==> src/rtl/prio_encoder_hs.sv <==
// Registered N-to-log2(N) priority encoder with a valid/ready output handshake.
// Define PRIO_ENCODER_RR_EN to replace fixed highest-index-first priority with round-robin.
module prio_encoder_hs #(
    parameter int unsigned N = 4,
    localparam int unsigned W = $clog2(N)
) (
    input  logic         clk,
    input  logic         rst,
    input  logic [N-1:0] req,
    input  logic         out_ready,
    output logic         out_valid,
    output logic [W-1:0] out_idx,
    output logic [W:0]   out_cnt,
    output logic         out_multi
);

    typedef enum logic [0:0] {StEmpty, StFull} state_e;

    state_e       state_q, state_d;
    logic         load;
    logic         any_req;
    logic [W-1:0] win_idx;
    logic [W:0]   cnt_sum;
    logic [W-1:0] idx_q;
    logic [W:0]   cnt_q;
    logic         multi_q;

    assign load    = (state_q == StEmpty) || ((state_q == StFull) && out_ready);
    assign any_req = |req;

    // Winner selection
`ifdef PRIO_ENCODER_RR_EN
    logic [W-1:0] ptr_q;
    logic [W:0]   rr_cand;

    // Walk from offset N down to 1 so the candidate nearest below ptr is assigned last and wins.
    always_comb begin
        win_idx = '0;
        rr_cand = '0;
        for (int k = int'(N); k >= 1; k--) begin
            rr_cand = {1'b0, ptr_q} + (W+1)'(int'(N) - k);
            if (rr_cand >= (W+1)'(N)) begin
                rr_cand = rr_cand - (W+1)'(N);
            end
            if (req[rr_cand[W-1:0]]) begin
                win_idx = rr_cand[W-1:0];
            end
        end
    end

    always_ff @(posedge clk or posedge rst) begin
        if (rst) begin
            ptr_q <= '0;
        end else if (load && any_req) begin
            ptr_q <= win_idx;
        end
    end
`else
    always_comb begin
        win_idx = '0;
        for (int i = 0; i < int'(N); i++) begin
            if (req[i]) begin
                win_idx = W'(i);
            end
        end
    end
`endif

    always_comb begin
        cnt_sum = '0;
        for (int i = 0; i < int'(N); i++) begin
            cnt_sum = cnt_sum + (W+1)'(req[i]);
        end
    end

    // FSM state register
    always_ff @(posedge clk or posedge rst) begin
        if (rst) begin
            state_q <= StEmpty;
        end else begin
            state_q <= state_d;
        end
    end

    // FSM next state
    always_comb begin
        state_d = state_q;
        if (load) begin
            state_d = any_req ? StFull : StEmpty;
        end
    end

    // Result registers only update on a load that actually carries a request.
    always_ff @(posedge clk or posedge rst) begin
        if (rst) begin
            idx_q   <= '0;
            cnt_q   <= '0;
            multi_q <= 1'b0;
        end else if (load && any_req) begin
            idx_q   <= win_idx;
            cnt_q   <= cnt_sum;
            multi_q <= (cnt_sum > (W+1)'(1));
        end
    end

    // FSM outputs
    always_comb begin
        out_valid = (state_q == StFull);
        out_idx   = idx_q;
        out_cnt   = cnt_q;
        out_multi = multi_q;
    end

endmodule

==> config.mk <==
export PLATFORM = asap7
export DESIGN_NAME = prio_encoder_hs
export DESIGN_NICKNAME = d
export VERILOG_FILES = /design/src/rtl/prio_encoder_hs.sv
export SDC_FILE = /design/constraint.sdc
export NUM_CORES = 1
export LEC_CHECK = 0
export ABC_AREA = 1
export BUFFER_PORTS_ARGS = -buffer_cell BUFx4_ASAP7_75t_R
export CAP_MARGIN = 20
export CORE_AREA = 1 1 5.1 5.3
export CORNER = TC
export CTS_BUF_LIST = BUFx16f_ASAP7_75t_R
export DETAILED_ROUTE_END_ITERATION = 7
export DIE_AREA = 0 0 6.1 6.3
export SLEW_MARGIN = 20
export SYNTH_ARGS = -nofsm -noshare
export SYNTH_HDL_FRONTEND = slang
export SYNTH_SLANG_ARGS = --single-unit
export TNS_END_PERCENT = 100
==> constraint.sdc <==
# times in ps, capacitances in fF
create_clock -name clk -period 180 [get_ports clk]
set_input_delay 9 -clock clk [delete_from_list [all_inputs] [get_ports clk]]
set_output_delay 9 -clock clk [all_outputs]
set_load 10 [all_outputs]
# ---- Word level (Yosys, flattened, before mapping)
# Index checks and enable logic that the tools add are counted.
dict set report op_classes {
  n_addsub 3
  magnitude_cmp 1
  n_mux 4
  bitwise 1
  reduce_logical 4
}
# operator n
set op_table {}
lappend op_table {{$mux W2} 2}
lappend op_table {{$reduce_or A4 Y1} 1}
lappend op_table {{$add A2 B1 Y3} 1}
lappend op_table {{$add A3 B1 Y3} 1}
lappend op_table {{$gt A3 B1 Y1 const B} 1}
lappend op_table {{$add A1 B1 Y2} 1}
lappend op_table {{$logic_and A1 B1 Y1} 2}
lappend op_table {{$mux W1} 2}
lappend op_table {{$logic_or A1 B1 Y1} 1}
lappend op_table {{$not A1 Y1} 1}
dict set report word_totals {
  ff_bits 7
  out_inout_bits 7
}

# ---- Longest topological paths before layout
# Gate-level depths: netlist of the first run.
dict set report depth {
  depth_word 4
  depth_mapped 5
  depth_no_buf 5
}

# ---- Worst setup path before layout of the first run
# Ideal clock, no wire load.
dict set report synth_path {
  kind {register -> register}
  startpoint {reg state_q, in the netlist out_valid}
  endpoint {reg cnt_q[1], in the netlist out_cnt[1]}
  t_arrival_ps 171.1
  path_slack_ps -16.4
  path_stages_with_launch 5
  synth_period_minus_slack_ps 196.4
  path_cell_list {DFFASRHQNx1 -> NOR2x1 -> AOI21x1 -> OAI21x1 -> NAND2x1}
}
dict set report synth_between {
  elab_chain_len 3
}
# element line
set synth_lines {}
lappend synth_lines {{from (decl)} 19} ;# state_e state_q, state_d;
lappend synth_lines {{from (signal assigned)} 79} ;# state_q <= StEmpty;
lappend synth_lines {{from (signal assigned)} 81} ;# state_q <= state_d;
lappend synth_lines {{$logic_and A1 B1 Y1 or $not A1 Y1 (tied branches)} 28} ;# assign load = (state_q == StEmpty) || ((state_q == StFull) && out_ready);
lappend synth_lines {{$logic_or A1 B1 Y1 (*)} 28}
lappend synth_lines {{$logic_and A1 B1 Y1 (*)} 99} ;# end else if (load && any_req) begin
lappend synth_lines {{to (signal assigned)} 101} ;# cnt_q <= cnt_sum;
lappend synth_lines {{to (decl)} 25} ;# logic [W:0] cnt_q;
# Mark *: on every way between the ends. The rest lies on a longest branch, timed or not.
# A chain may end at the register's enable or synchronous reset.

# ---- Final worst setup path of the first run
dict set report layout_path {
  startpoint {reg state_q, in the netlist out_valid}
  endpoint {reg idx_q[0], in the netlist out_idx[0]}
}
dict set report layout_between {
  elab_chain_len 3
}
# element line
set layout_lines {}
lappend layout_lines {{$logic_and A1 B1 Y1 or $not A1 Y1 (tied branches)} 28}
lappend layout_lines {{$logic_or A1 B1 Y1 (*)} 28}
lappend layout_lines {{$logic_and A1 B1 Y1 (*)} 99}
lappend layout_lines {{to (signal assigned)} 100} ;# idx_q <= win_idx;
lappend layout_lines {{to (decl)} 24} ;# logic [W-1:0] idx_q;
# Marked as above.

==> parameters.txt, run 1 <==
Parameter                              Value

Run status
  Result of the run    complete, but fails checks
  Violations in the final reports    setup timing

Routing
  Number of design rule violations left after detail routing    0
  Average via count per standard cell    4.47
  Length of the first detailed-routing pass in iterations    1
  Starting DRC count in detailed routing    0
  Average wire per standard cell    0.991 µm
  Post-route antenna net violation count    0
  Routed wire length    108 µm
  Total number of vias    487

Final layout
  Register area    2.65 µm²
  Finished Core Util    0.630
  Top library cells by usage in the layout, fill and taps aside    INVx1, BUFx4, BUFx3
  ANT cells    0
  Layout fillers    98
  Share of cells above drive strength 1    0.354
  Number of nets at the end of the flow    88
  Signed area change from the synthesized netlist to the final layout    65.7%
  Total area of multi-input combinational cells    2.87 µm²

Worst setup path
  Buffers and inverters on the worst path    1
  Critical Path AT    193 ps
  WP data required    193 ps
  Start-to-end type of the worst setup path    flip-flop to flip-flop
  Worst Setup Start Kind    flip-flop
  Critical Path Sink Type    flip-flop
  Cell chain of the critical path    NOR2x1, AOI21x1, BUFx3, OAI21x1
  Longest individual stage delay on the worst path    62 ps
  Crit path max fanout    8
  Category of cells accounting for the largest share of critical-path delay    flip-flops
  Critical Path Slowest Stage Cell    DFFASRHQNx1

Clock tree
  Gates resized, CTS repair    0
  Number of buffers added by the clock tree synthesis step    3
  Clock Latency Late Sink    34 ps
  Clk pin slew, worst setup/hold paths    7 ps
  TritonCTS clock tree    built
  Clock tree sinks    7
  Deepest clock path buffer count    2
  Maximum level of the CTS H-tree    1
  Root Driver    BUFx16f

Timing
  Actual slew at the worst max-slew pin    77.4 ps
  Post-layout worst setup margin    -0.788 ps
  Minimum clock period    181 ps
  Period utilisation layout    1.00
  Max Slew Vio Count    0
  Hold violation total from the final report    0
  RSZ-0062 raised after global routing    true
  Slew HR    0.758
  Maximum clock frequency    5.53 GHz
  Setup violators final    4
  Clock skew after layout    0.664 ps

Power
  Power per cell area    26,800 nW/µm²
  Worst vdd ir    8.40 mV
  Lkg Pwr    7.64 nW
  Internal power contribution    194 µW
  Register share of total power    0.187
  Fraction of power consumed by the clock network    0.518
  Switching power as a share of total power    0.300
  Switching pwr    83.3 µW
  Part of the power in combinational logic    0.295

Floorplanning
  Core Rows    15
  Starting density of the core    0.380
  Area of the die    38.4 µm²
  Die span in x    6.10 µm
  Die height    6.30 µm
  Core Footprint    16.4 µm²
  I/O pin total    14

Logic synthesis
  Synthesized flop and latch total    7
  Synth unique cells    14
  Post-synth top area share    0.425
  Leading area contributor after synthesis    DFFASRHQNx1
  Yosys warnings    1
  Average cell area after synthesis    0.130 µm²
  Area share of and/or/nand/nor cells after synthesis    0.178
  Dominant combinational cell family by area after synthesis    compound AO/OA/AOI/OAI gates
  Synthesized-area fraction occupied by xor and xnor cells    0.0257
  Netlist area before placement    6.24 µm²
  Proportion of synthesized chip area in sequential cells    0.425
  Gate count after technology mapping    48
  Leading cell types by total area after synthesis    DFFASRHQNx1, OAI21x1, INVx1
  Compound-cell area share of the yosys netlist    0.224
  Post-synthesis adder-cell area fraction    0.0327

GRT
  Total overflow reported by the global router    0
  Maximum number of pins on one net before global-route repair    9
  Number of global-route vias before repair    526
  First-pass GRT wire length    188 µm
  Overall fraction of global-route tracks in use    0.0407

Place
  Global placement routability congestion    0.458
  DP Worst Slack    -33.5 ps
  Total half-perimeter wirelength after legalization and detailed placement    90.8 µm
  Port buffer count    13

Hold path
  Worst min-delay path class    primary input to flip-flop

Run
  Count of maximum capacitance violations    0
## final timing paths
| kind | start | to | slack (ps) | cells past startpoint |
|---|---|---|---|---|
| min reg2reg | out_idx[1]$_DFFE_PP0P_ | out_idx[1]$_DFFE_PP0P_ | 56 | 1 |
| min | out_ready | out_valid$_DFFE_PP0P_ | 12 | 3 |
| min in group asynchronous | rst | out_idx[0]$_DFFE_PP0P_ | 14 | 3 |
| max in group asynchronous | rst | out_cnt[1]$_DFFE_PP0P_ | 152 | 3 |
| max reg2reg | out_valid$_DFFE_PP0P_ | out_idx[0]$_DFFE_PP0P_ | -0.8 | 4 |
| max | out_valid$_DFFE_PP0P_ | out_idx[0]$_DFFE_PP0P_ | -0.8 | 4 |
## metrics by stage
stage | std cells | total power [mW] | cell area [µm²] | setup TNS [ps] | hold WS (ps)
after floorplan | 54 | 0.109 | 6.50 | -60.5 | 2.58
after global placement | 103 | 0.133 | 9.17 | -126 | 31.9
after detailed placement | 103 | 0.134 | 9.17 | -130 | 32.3
after CTS | 109 | 0.278 | 10.3 | -9.30 | 11.8
after global routing | 109 | 0.284 | 10.3 | -47.1 | 12.3
final | 109 | 0.277 | 10.3 | -2.12 | 12.1
## worst reg2reg max path: cells and delay by family (launching register included)
kind                   cells  stage delay, ps
DFF                        1              62
buffers and inverters      1              33
and+or+nand+nor            1              21
AOI/OAI and AO/OA          2              43
## repair_timing
action                                  4_1_cts  5_1_grt
endpoints found under the setup margin        5        6
endpoints found under the hold margin         7        0
setup buffers                                 1        0
hold buffers                                  1        0
pin swaps                                     4        0
## cells in the mapped netlist
cell          n
TIEHIx1       1
AO21x1        4
DFFASRHQNx1   7
NOR2x1        2
AND2x2        1
AOI21x1       2
FAx1          1
NOR2x2        1
NAND2x1       6
XNOR2x2       1
BUFx6f        1
OAI21x1       7
AND3x1        2
INVx1        12
## state kept, by name, summed over array words and instances, names as in the netlist
signal     flops
out_valid      1
out_multi      1
out_idx        2
out_cnt        3
## power by group through the flow
stage / clock network (mW) / registers [mW] / logic [mW]
after global placement: 0 / 0.0527 / 0.0806
after CTS: 0.144 / 0.0520 / 0.0824
after detailed placement: 0 / 0.0527 / 0.0809
after global routing: 0.147 / 0.0524 / 0.0849
final: 0.144 / 0.0519 / 0.0817
after floorplan: 0 / 0.0521 / 0.0564
## area by class of cell
class	instances	area share
clock buffers	3	0.0931
clock inverters	1	0.00423
inverters	12	0.0508
multi-input cells	27	0.278
flip-flops and latches	7	0.257
well taps	30	0.0846
tie cells	7	0.0296
repair buffers	22	0.203
## metal layers
| metal | global-route usage | up-vias | routed length, µm |
|---|---|---|---|
| M3 | 0.0757 | 17 | 51 |
| M5 | 0.0381 | 0 | 11 |
| M1 | - | 197 | - |
| M2 | 0.0663 | 261 | 37 |
| M6 | 0 | 0 | 0 |
| M4 | 0.0218 | 12 | 8 |
| M7 | 0 | - | 0 |
## cells by family after synthesis
family          count (synthesis)
other cells                     1
fa+ha+maj                       1
buf+inv                        13
simple gates                   12
xor+xnor                        1
compound gates                 13
flops                           7
No activity file was read; power rests on OpenSTA's default activity.
==> run 2, diff against run 1 <==
Settings changed: ABC_AREA 1 to default.
Clock period 180 ps to 209 ps, I/O delays scaled along.
==> run 2 against run 1 <==
  * The run now ends clean
  * Register-to-register slack gained 40 ps
  * Combinational power decreased by 35%
  * Hold slack worse by 1.3 ps
  * Clock skew up 0.25 ps
  * Routed wire length is 16% lower
  * Critical path depth grew 1
  * Largest power group unchanged
  * Highest routed layer unchanged
==> parameters.txt, run 2 <==
Parameter                              Value

Run status
  Result of the run    complete, no violations

Power
  Total chip power    217 µW
  Switching power as a share of total power    0.262
  Internal power contribution    160 µW
  Fraction of power consumed by the clock network    0.563
  Register share of total power    0.191
  Worst vdd ir    8.07 mV
  Switching pwr    56.9 µW
  Part of the power in combinational logic    0.245
  Power per cell area    23,600 nW/µm²
  Lkg Pwr    6.89 nW

Logic synthesis
  Proportion of synthesized chip area in sequential cells    0.448
  Average cell area after synthesis    0.141 µm²
  Yosys warnings    1
  Leading area contributor after synthesis    DFFASRHQNx1
  Post-synth ARST share    1.00
  Post-synth top area share    0.448
  Synth unique cells    20
  Most numerous cell in the Yosys netlist    INVx1
  Area share of and/or/nand/nor cells after synthesis    0.116
  Synthesized flop and latch total    7
  Gate count after technology mapping    42
  Netlist area before placement    5.92 µm²
  Dominant combinational cell family by area after synthesis    compound AO/OA/AOI/OAI gates
  Synthesized-area fraction occupied by xor and xnor cells    0.0271
  Compound-cell area share of the yosys netlist    0.249
  Most instantiated cells after synthesis    INVx1, DFFASRHQNx1, AO21x1
  Flip-flop cell with the highest count after synthesis    DFFASRHQNx1
  Post-synthesis adder-cell area fraction    0.0345
  Leading cell types by total area after synthesis    DFFASRHQNx1, AO21x1, INVx1

Place
  Area of placed instances    8.12 µm²
  Global placement routability congestion    0.463
  Total half-perimeter wirelength after legalization and detailed placement    78.6 µm
  Port buffer count    13
  Number of cells in the design after placement    89

Floorplanning
  I/O pin total    14
  Die height    6.30 µm
  Die span in x    6.10 µm
  Area of the die    38.4 µm²
  Core Footprint    16.4 µm²
  Core Rows    15
  Starting density of the core    0.361

Routing
  Average via count per standard cell    4.47
  Number of design rule violations left after detail routing    0
  Routed wire length    91 µm
  Starting DRC count in detailed routing    0
  Total number of vias    420
  Average wire per standard cell    0.968 µm
  Post-route antenna net violation count    0
  Length of the first detailed-routing pass in iterations    1

Clock tree
  Gates resized, CTS repair    0
  Clock Latency Late Sink    34 ps
  Clk pin slew, worst setup/hold paths    7 ps
  TritonCTS clock tree    built
  Clock tree sinks    7
  Deepest clock path buffer count    2
  Root Driver    BUFx16f
  Number of buffers added by the clock tree synthesis step    3
  Maximum level of the CTS H-tree    1

Final layout
  ANT cells    0
  Finished Core Util    0.561
  Share of cells above drive strength 1    0.422
  Number of nets at the end of the flow    73
  Number of flip-flops under the largest register name    3
  Top library cells by usage in the layout, fill and taps aside    BUFx4, INVx1, DFFASRHQNx1, TIEHIx1, AO21x1
  Final Cell Area    9.20 µm²
  Most common cell after layout, fill and taps aside    BUFx4
  Register area    2.65 µm²
  Total area of multi-input combinational cells    2.52 µm²
  Layout fillers    92
  Number of cells in the finished layout apart from fillers    94
  Signed area change from the synthesized netlist to the final layout    55.4%

Worst setup path
  Crit path max fanout    3
  Buffers and inverters on the worst path    1
  Critical Path Slowest Stage Cell    FAx1
  Cell chain of the critical path    BUFx4, FAx1, XNOR2x2, AND3x1, AO21x2
  WP data required    224 ps
  Critical Path AT    194 ps
  Longest individual stage delay on the worst path    75 ps
  Worst Setup Start Kind    primary input
  Start-to-end type of the worst setup path    primary input to flip-flop
  Critical Path Sink Type    flip-flop
  Category of cells accounting for the largest share of critical-path delay    adder cells

Hold path
  Worst min-delay path class    primary input to flip-flop

Timing
  Hold violation total from the final report    0
  Max Slew Vio Count    0
  Maximum clock frequency    5.60 GHz
  RSZ-0062 raised after global routing    false
  Minimum clock period    179 ps
  Period utilisation layout    0.855
  Actual slew at the worst max-slew pin    85.5 ps
  Clock skew after layout    0.918 ps
  Slew HR    0.733
  Setup violators final    0

GRT
  Maximum number of pins on one net before global-route repair    9
  Total overflow reported by the global router    0
  Overall fraction of global-route tracks in use    0.0339
  First-pass GRT wire length    165 µm
  Number of global-route vias before repair    409

Run
  Count of maximum capacitance violations    0
run 2: cell count changes after synthesis, moves of 2 or more:
cell and change:
INVx1 -2, NAND2x1 -6, NOR2x1 -2, OA21x2 +2, OAI21x1 -5, OR2x2 +2
run 2: cells by family (layout without fill, tap and decap cells):
family / after synthesis / count (layout)
DFF: 7 / 7
other: 1 / 7
and+or+nand+nor: 7 / 7
xor gates and xnor gates: 1 / 1
buffers and inverters: 12 / 28
AOI/OAI and AO/OA: 13 / 13
adders and majority gates: 1 / 1
run 2: stage by stage:
stage / setup TNS, ps / hold slack (ps) / worst slack, ps
finish: 0 / 10.7 / 30.3
global route: 0 / 10.4 / 25.3
CTS: 0 / 10.3 / 30.0
detailed placement: -4.65 / 32.0 / -4.65
global placement: -0.251 / 31.7 / -0.251
floorplan: 0 / 4.03 / 35.3
run 2: final timing paths:
| kind | startpoint | end | slack (ps) | cells past startpoint |
|---|---|---|---|---|
| hold reg to reg | out_idx[1]$_DFFE_PP0P_ | out_idx[1]$_DFFE_PP0P_ | 69 | 2 |
| setup / recovery | req[1] | out_cnt[0]$_DFFE_PP0P_ | 30 | 5 |
| hold / removal | out_ready | out_valid$_DFFE_PP0P_ | 11 | 3 |
| min in group asynchronous | rst | out_idx[1]$_DFFE_PP0P_ | 14 | 3 |
| setup reg to reg | out_valid$_DFFE_PP0P_ | out_idx[0]$_DFFE_PP0P_ | 39 | 3 |
| max in group asynchronous | rst | out_cnt[2]$_DFFE_PP0P_ | 181 | 3 |
run 2: per-layer routing:
layer  up-vias  track usage  wire, µm
M4           9       0.0195        11
M6           0            0         0
M1         166            -         -
M2         219       0.0613        29
M5           0       0.0239         6
M7           -            0         0
M3          26       0.0635        44
run 2: repair_timing:
item                      CTS  global route
setup buffers               0             0
hold endpoints to repair    7             0
hold buffers                1             0
run 2: worst reg2reg max path, stage delays in order (launching register included):
cell and delay, ps:
DFFASRHQNx1 58, OR2x2 40, NAND2x2 26, OA21x2 28
run 2: power by group through the flow:
stage	Sequential, mW	Combinational (mW)	Clock [mW]
finish	0.0415	0.0532	0.122
global route	0.0417	0.0552	0.125
CTS	0.0415	0.0537	0.123
detailed placement	0.0419	0.0533	0
global placement	0.0417	0.0532	0
floorplan	0.0416	0.0399	0
run 2: layout make-up:
cell class	instances	area share
clock buffers	3	0.105
clock inverters	1	0.00475
inverters	10	0.0475
multi-input cells	22	0.274
flip-flops and latches	7	0.288
well taps	30	0.0951
tie cells	7	0.0333
repair buffers	14	0.152
==> run 3, diff against run 2 <==
Settings changed: ABC_CLOCK_PERIOD_IN_PS from default to 209, BUFFER_PORTS_ARGS -buffer_cell BUFx4_ASAP7_75t_R to -buffer_cell BUFx2_ASAP7_75t_R, MAX_ROUTING_LAYER from default to M5.
==> run 3 against run 2 <==
  * Hold slack worse by 6.8 ps
  * Highest routed layer unchanged
  * Maximum frequency up 2.0%
  * Register-to-register slack hardly changed
  * Clock skew barely moved
  * Utilization shrank 2.3 points
  * Sequential power is essentially flat
  * Total power is 1.7% lower
==> parameters.txt, run 3 (synthesized netlist as in run 2, its figures left out) <==
Parameter                              Value

Run status
  Result of the run    complete, no violations

Place
  Number of cells in the design after placement    89
  Total half-perimeter wirelength after legalization and detailed placement    80.5 µm
  DP Worst Slack    -1.44 ps
  Port buffer count    13
  Global placement routability congestion    0.516

Final layout
  Number of nets at the end of the flow    73
  Share of cells above drive strength 1    0.422
  Number of flip-flops under the largest register name    3
  Signed area change from the synthesized netlist to the final layout    49.0%
  Number of cells in the finished layout apart from fillers    94
  ANT cells    0
  Layout fillers    94
  Register area    2.65 µm²
  Most common cell after layout, fill and taps aside    BUFx2
  Finished Core Util    0.538
  Top library cells by usage in the layout, fill and taps aside    BUFx2, INVx1, DFFASRHQNx1, TIEHIx1, AO21x1
  Total area of multi-input combinational cells    2.52 µm²

Hold path
  Worst min-delay path class    primary input to flip-flop
  Endpoint with the worst hold slack    out_valid$_DFFE_PP0P_
  Cell depth of the worst min-delay path    3
  Hold path start    out_ready

Timing
  Max Slew Vio Count    0
  Period utilisation layout    0.838
  Post-layout worst setup margin    33.9 ps
  Minimum clock period    175 ps
  RSZ-0062 raised after global routing    false
  Actual slew at the worst max-slew pin    85.4 ps
  Maximum clock frequency    5.71 GHz
  Final-layout worst hold slack    3.98 ps
  Hold violation total from the final report    0
  Clock skew after layout    0.904 ps
  Slew HR    0.733
  Setup violators final    0

Clock tree
  Root Driver    BUFx16f
  Maximum level of the CTS H-tree    1
  Clock tree sinks    7
  Deepest clock path buffer count    2
  Number of buffers inserted to repair setup after CTS    0
  TritonCTS clock tree    built
  Clk pin slew, worst setup/hold paths    7 ps
  Clock Latency Late Sink    34 ps
  Number of buffers added by the clock tree synthesis step    3

Power
  Worst vdd ir    7.14 mV
  Power per cell area    24,200 nW/µm²
  Lkg Pwr    6.13 nW

Routing
  Starting DRC count in detailed routing    11
  Average via count per standard cell    4.31
  Number of design rule violations left after detail routing    0
  Post-route antenna net violation count    0
  Length of the first detailed-routing pass in iterations    2
  Average wire per standard cell    1.02 µm
  Routed wire length    96 µm
  Total number of vias    405

GRT
  Overall fraction of global-route tracks in use    0.0466
  Maximum number of pins on one net before global-route repair    9
  First-pass GRT wire length    161 µm
  Number of global-route vias before repair    392
  Total overflow reported by the global router    0

Worst setup path
  WP data required    225 ps
  Critical Path Slowest Stage Cell    FAx1
  Destination of the worst register-to-register timing path    out_idx[0]$_DFFE_PP0P_
  Cell depth of the worst flop-to-flop path    3
  Critical Path Sink Type    flip-flop
  Crit path max fanout    4
  Worst reg2reg path startpoint    out_valid$_DFFE_PP0P_
  Worst Setup Start Kind    primary input
  Critical Path AT    191 ps
  Slack of the worst reg-to-reg path    38 ps
  Start-to-end type of the worst setup path    primary input to flip-flop
  Cell chain of the critical path    BUFx2, FAx1, XNOR2x2, AND3x1, AO21x2
  Longest individual stage delay on the worst path    75 ps

Floorplanning
  Starting density of the core    0.361
  I/O pin total    14
  Die height    6.30 µm
  Area of the die    38.4 µm²
  Die span in x    6.10 µm
  Core Rows    15
  Core Footprint    16.4 µm²

Run
  Count of maximum capacitance violations    0
==> run 3: changes by cell type in the layout (fill, tap and decap cells not counted) <==
| cell | change |
|---|---|
| BUFx2 | +13 |
| BUFx4 | -13 |
==> run 3: worst max-delay path by stage <==
stage	cells after the start	slack, ps	startpoint	end
after floorplan	4	35	req[0]	out_cnt[0]$_DFFE_PP0P_
final	5	34	req[3]	out_cnt[0]$_DFFE_PP0P_
after detailed placement	5	-1	req[3]	out_cnt[0]$_DFFE_PP0P_
after CTS	5	33	req[3]	out_cnt[0]$_DFFE_PP0P_
after global routing	5	28	req[3]	out_cnt[0]$_DFFE_PP0P_
after global placement	5	-1	req[1]	out_cnt[0]$_DFFE_PP0P_
==> run 3: worst max-delay path: cells and delay by family <==
family,cells,cell delay [ps]
buffers and inverters,1,21
AOI/OAI and AO/OA,1,17
xor gates and xnor gates,1,43
and+or+nand+nor,1,24
adders and majority gates,1,75
==> run 3: cell type report <==
| class | instances | share of cell area |
|---|---|---|
| Sequential cell | 7 | 0.301 |
| Multi-Input combinational cell | 22 | 0.286 |
| Timing Repair Buffer | 14 | 0.116 |
| Clock buffer | 3 | 0.109 |
| Tap cell | 30 | 0.0992 |
| Inverter | 10 | 0.0496 |
| Tie cell | 7 | 0.0347 |
| Clock inverter | 1 | 0.00496 |
==> run 3: through the flow <==
step | setup TNS [ps] | instance area [µm²] | power, mW
global route | 0 | 8.82 | 0.218
global placement | -1.08 | 7.74 | 0.0906
finish | 0 | 8.82 | 0.213
detailed placement | -1.44 | 7.74 | 0.0909
CTS | 0 | 8.82 | 0.215
floorplan | 0 | 6.18 | 0.0816
==> run 3: repair_timing <==
item,CTS,global route
endpoints found under the hold margin,7,0
hold buffers,1,0
gates resized for setup,0,0
==> run 3: layer usage <==
layer | vias to the layer above | share of wire | wire length, µm | GRT usage
M3 | 19 | 0.46 | 44 | 0.0618
M1 | 166 | - | - | -
M2 | 210 | 0.36 | 35 | 0.0671
M6 | 0 | 0 | 0 | -
M7 | - | 0 | 0 | -
M5 | 0 | 0.083 | 8 | 0.0337
M4 | 10 | 0.083 | 8 | 0.0161
==> run 3: power breakdown <==
| group | total (mW) | switching [mW] | internal (mW) | leakage (nW) |
|---|---|---|---|---|
| clock | 0.123 | 0.0232 | 0.0996 | 1.56 |
| sequential | 0.0414 | 0.00196 | 0.0395 | 1.27 |
| combinational | 0.0489 | 0.0322 | 0.0167 | 3.30 |
| total | 0.213 | 0.0574 | 0.156 | 6.13 |
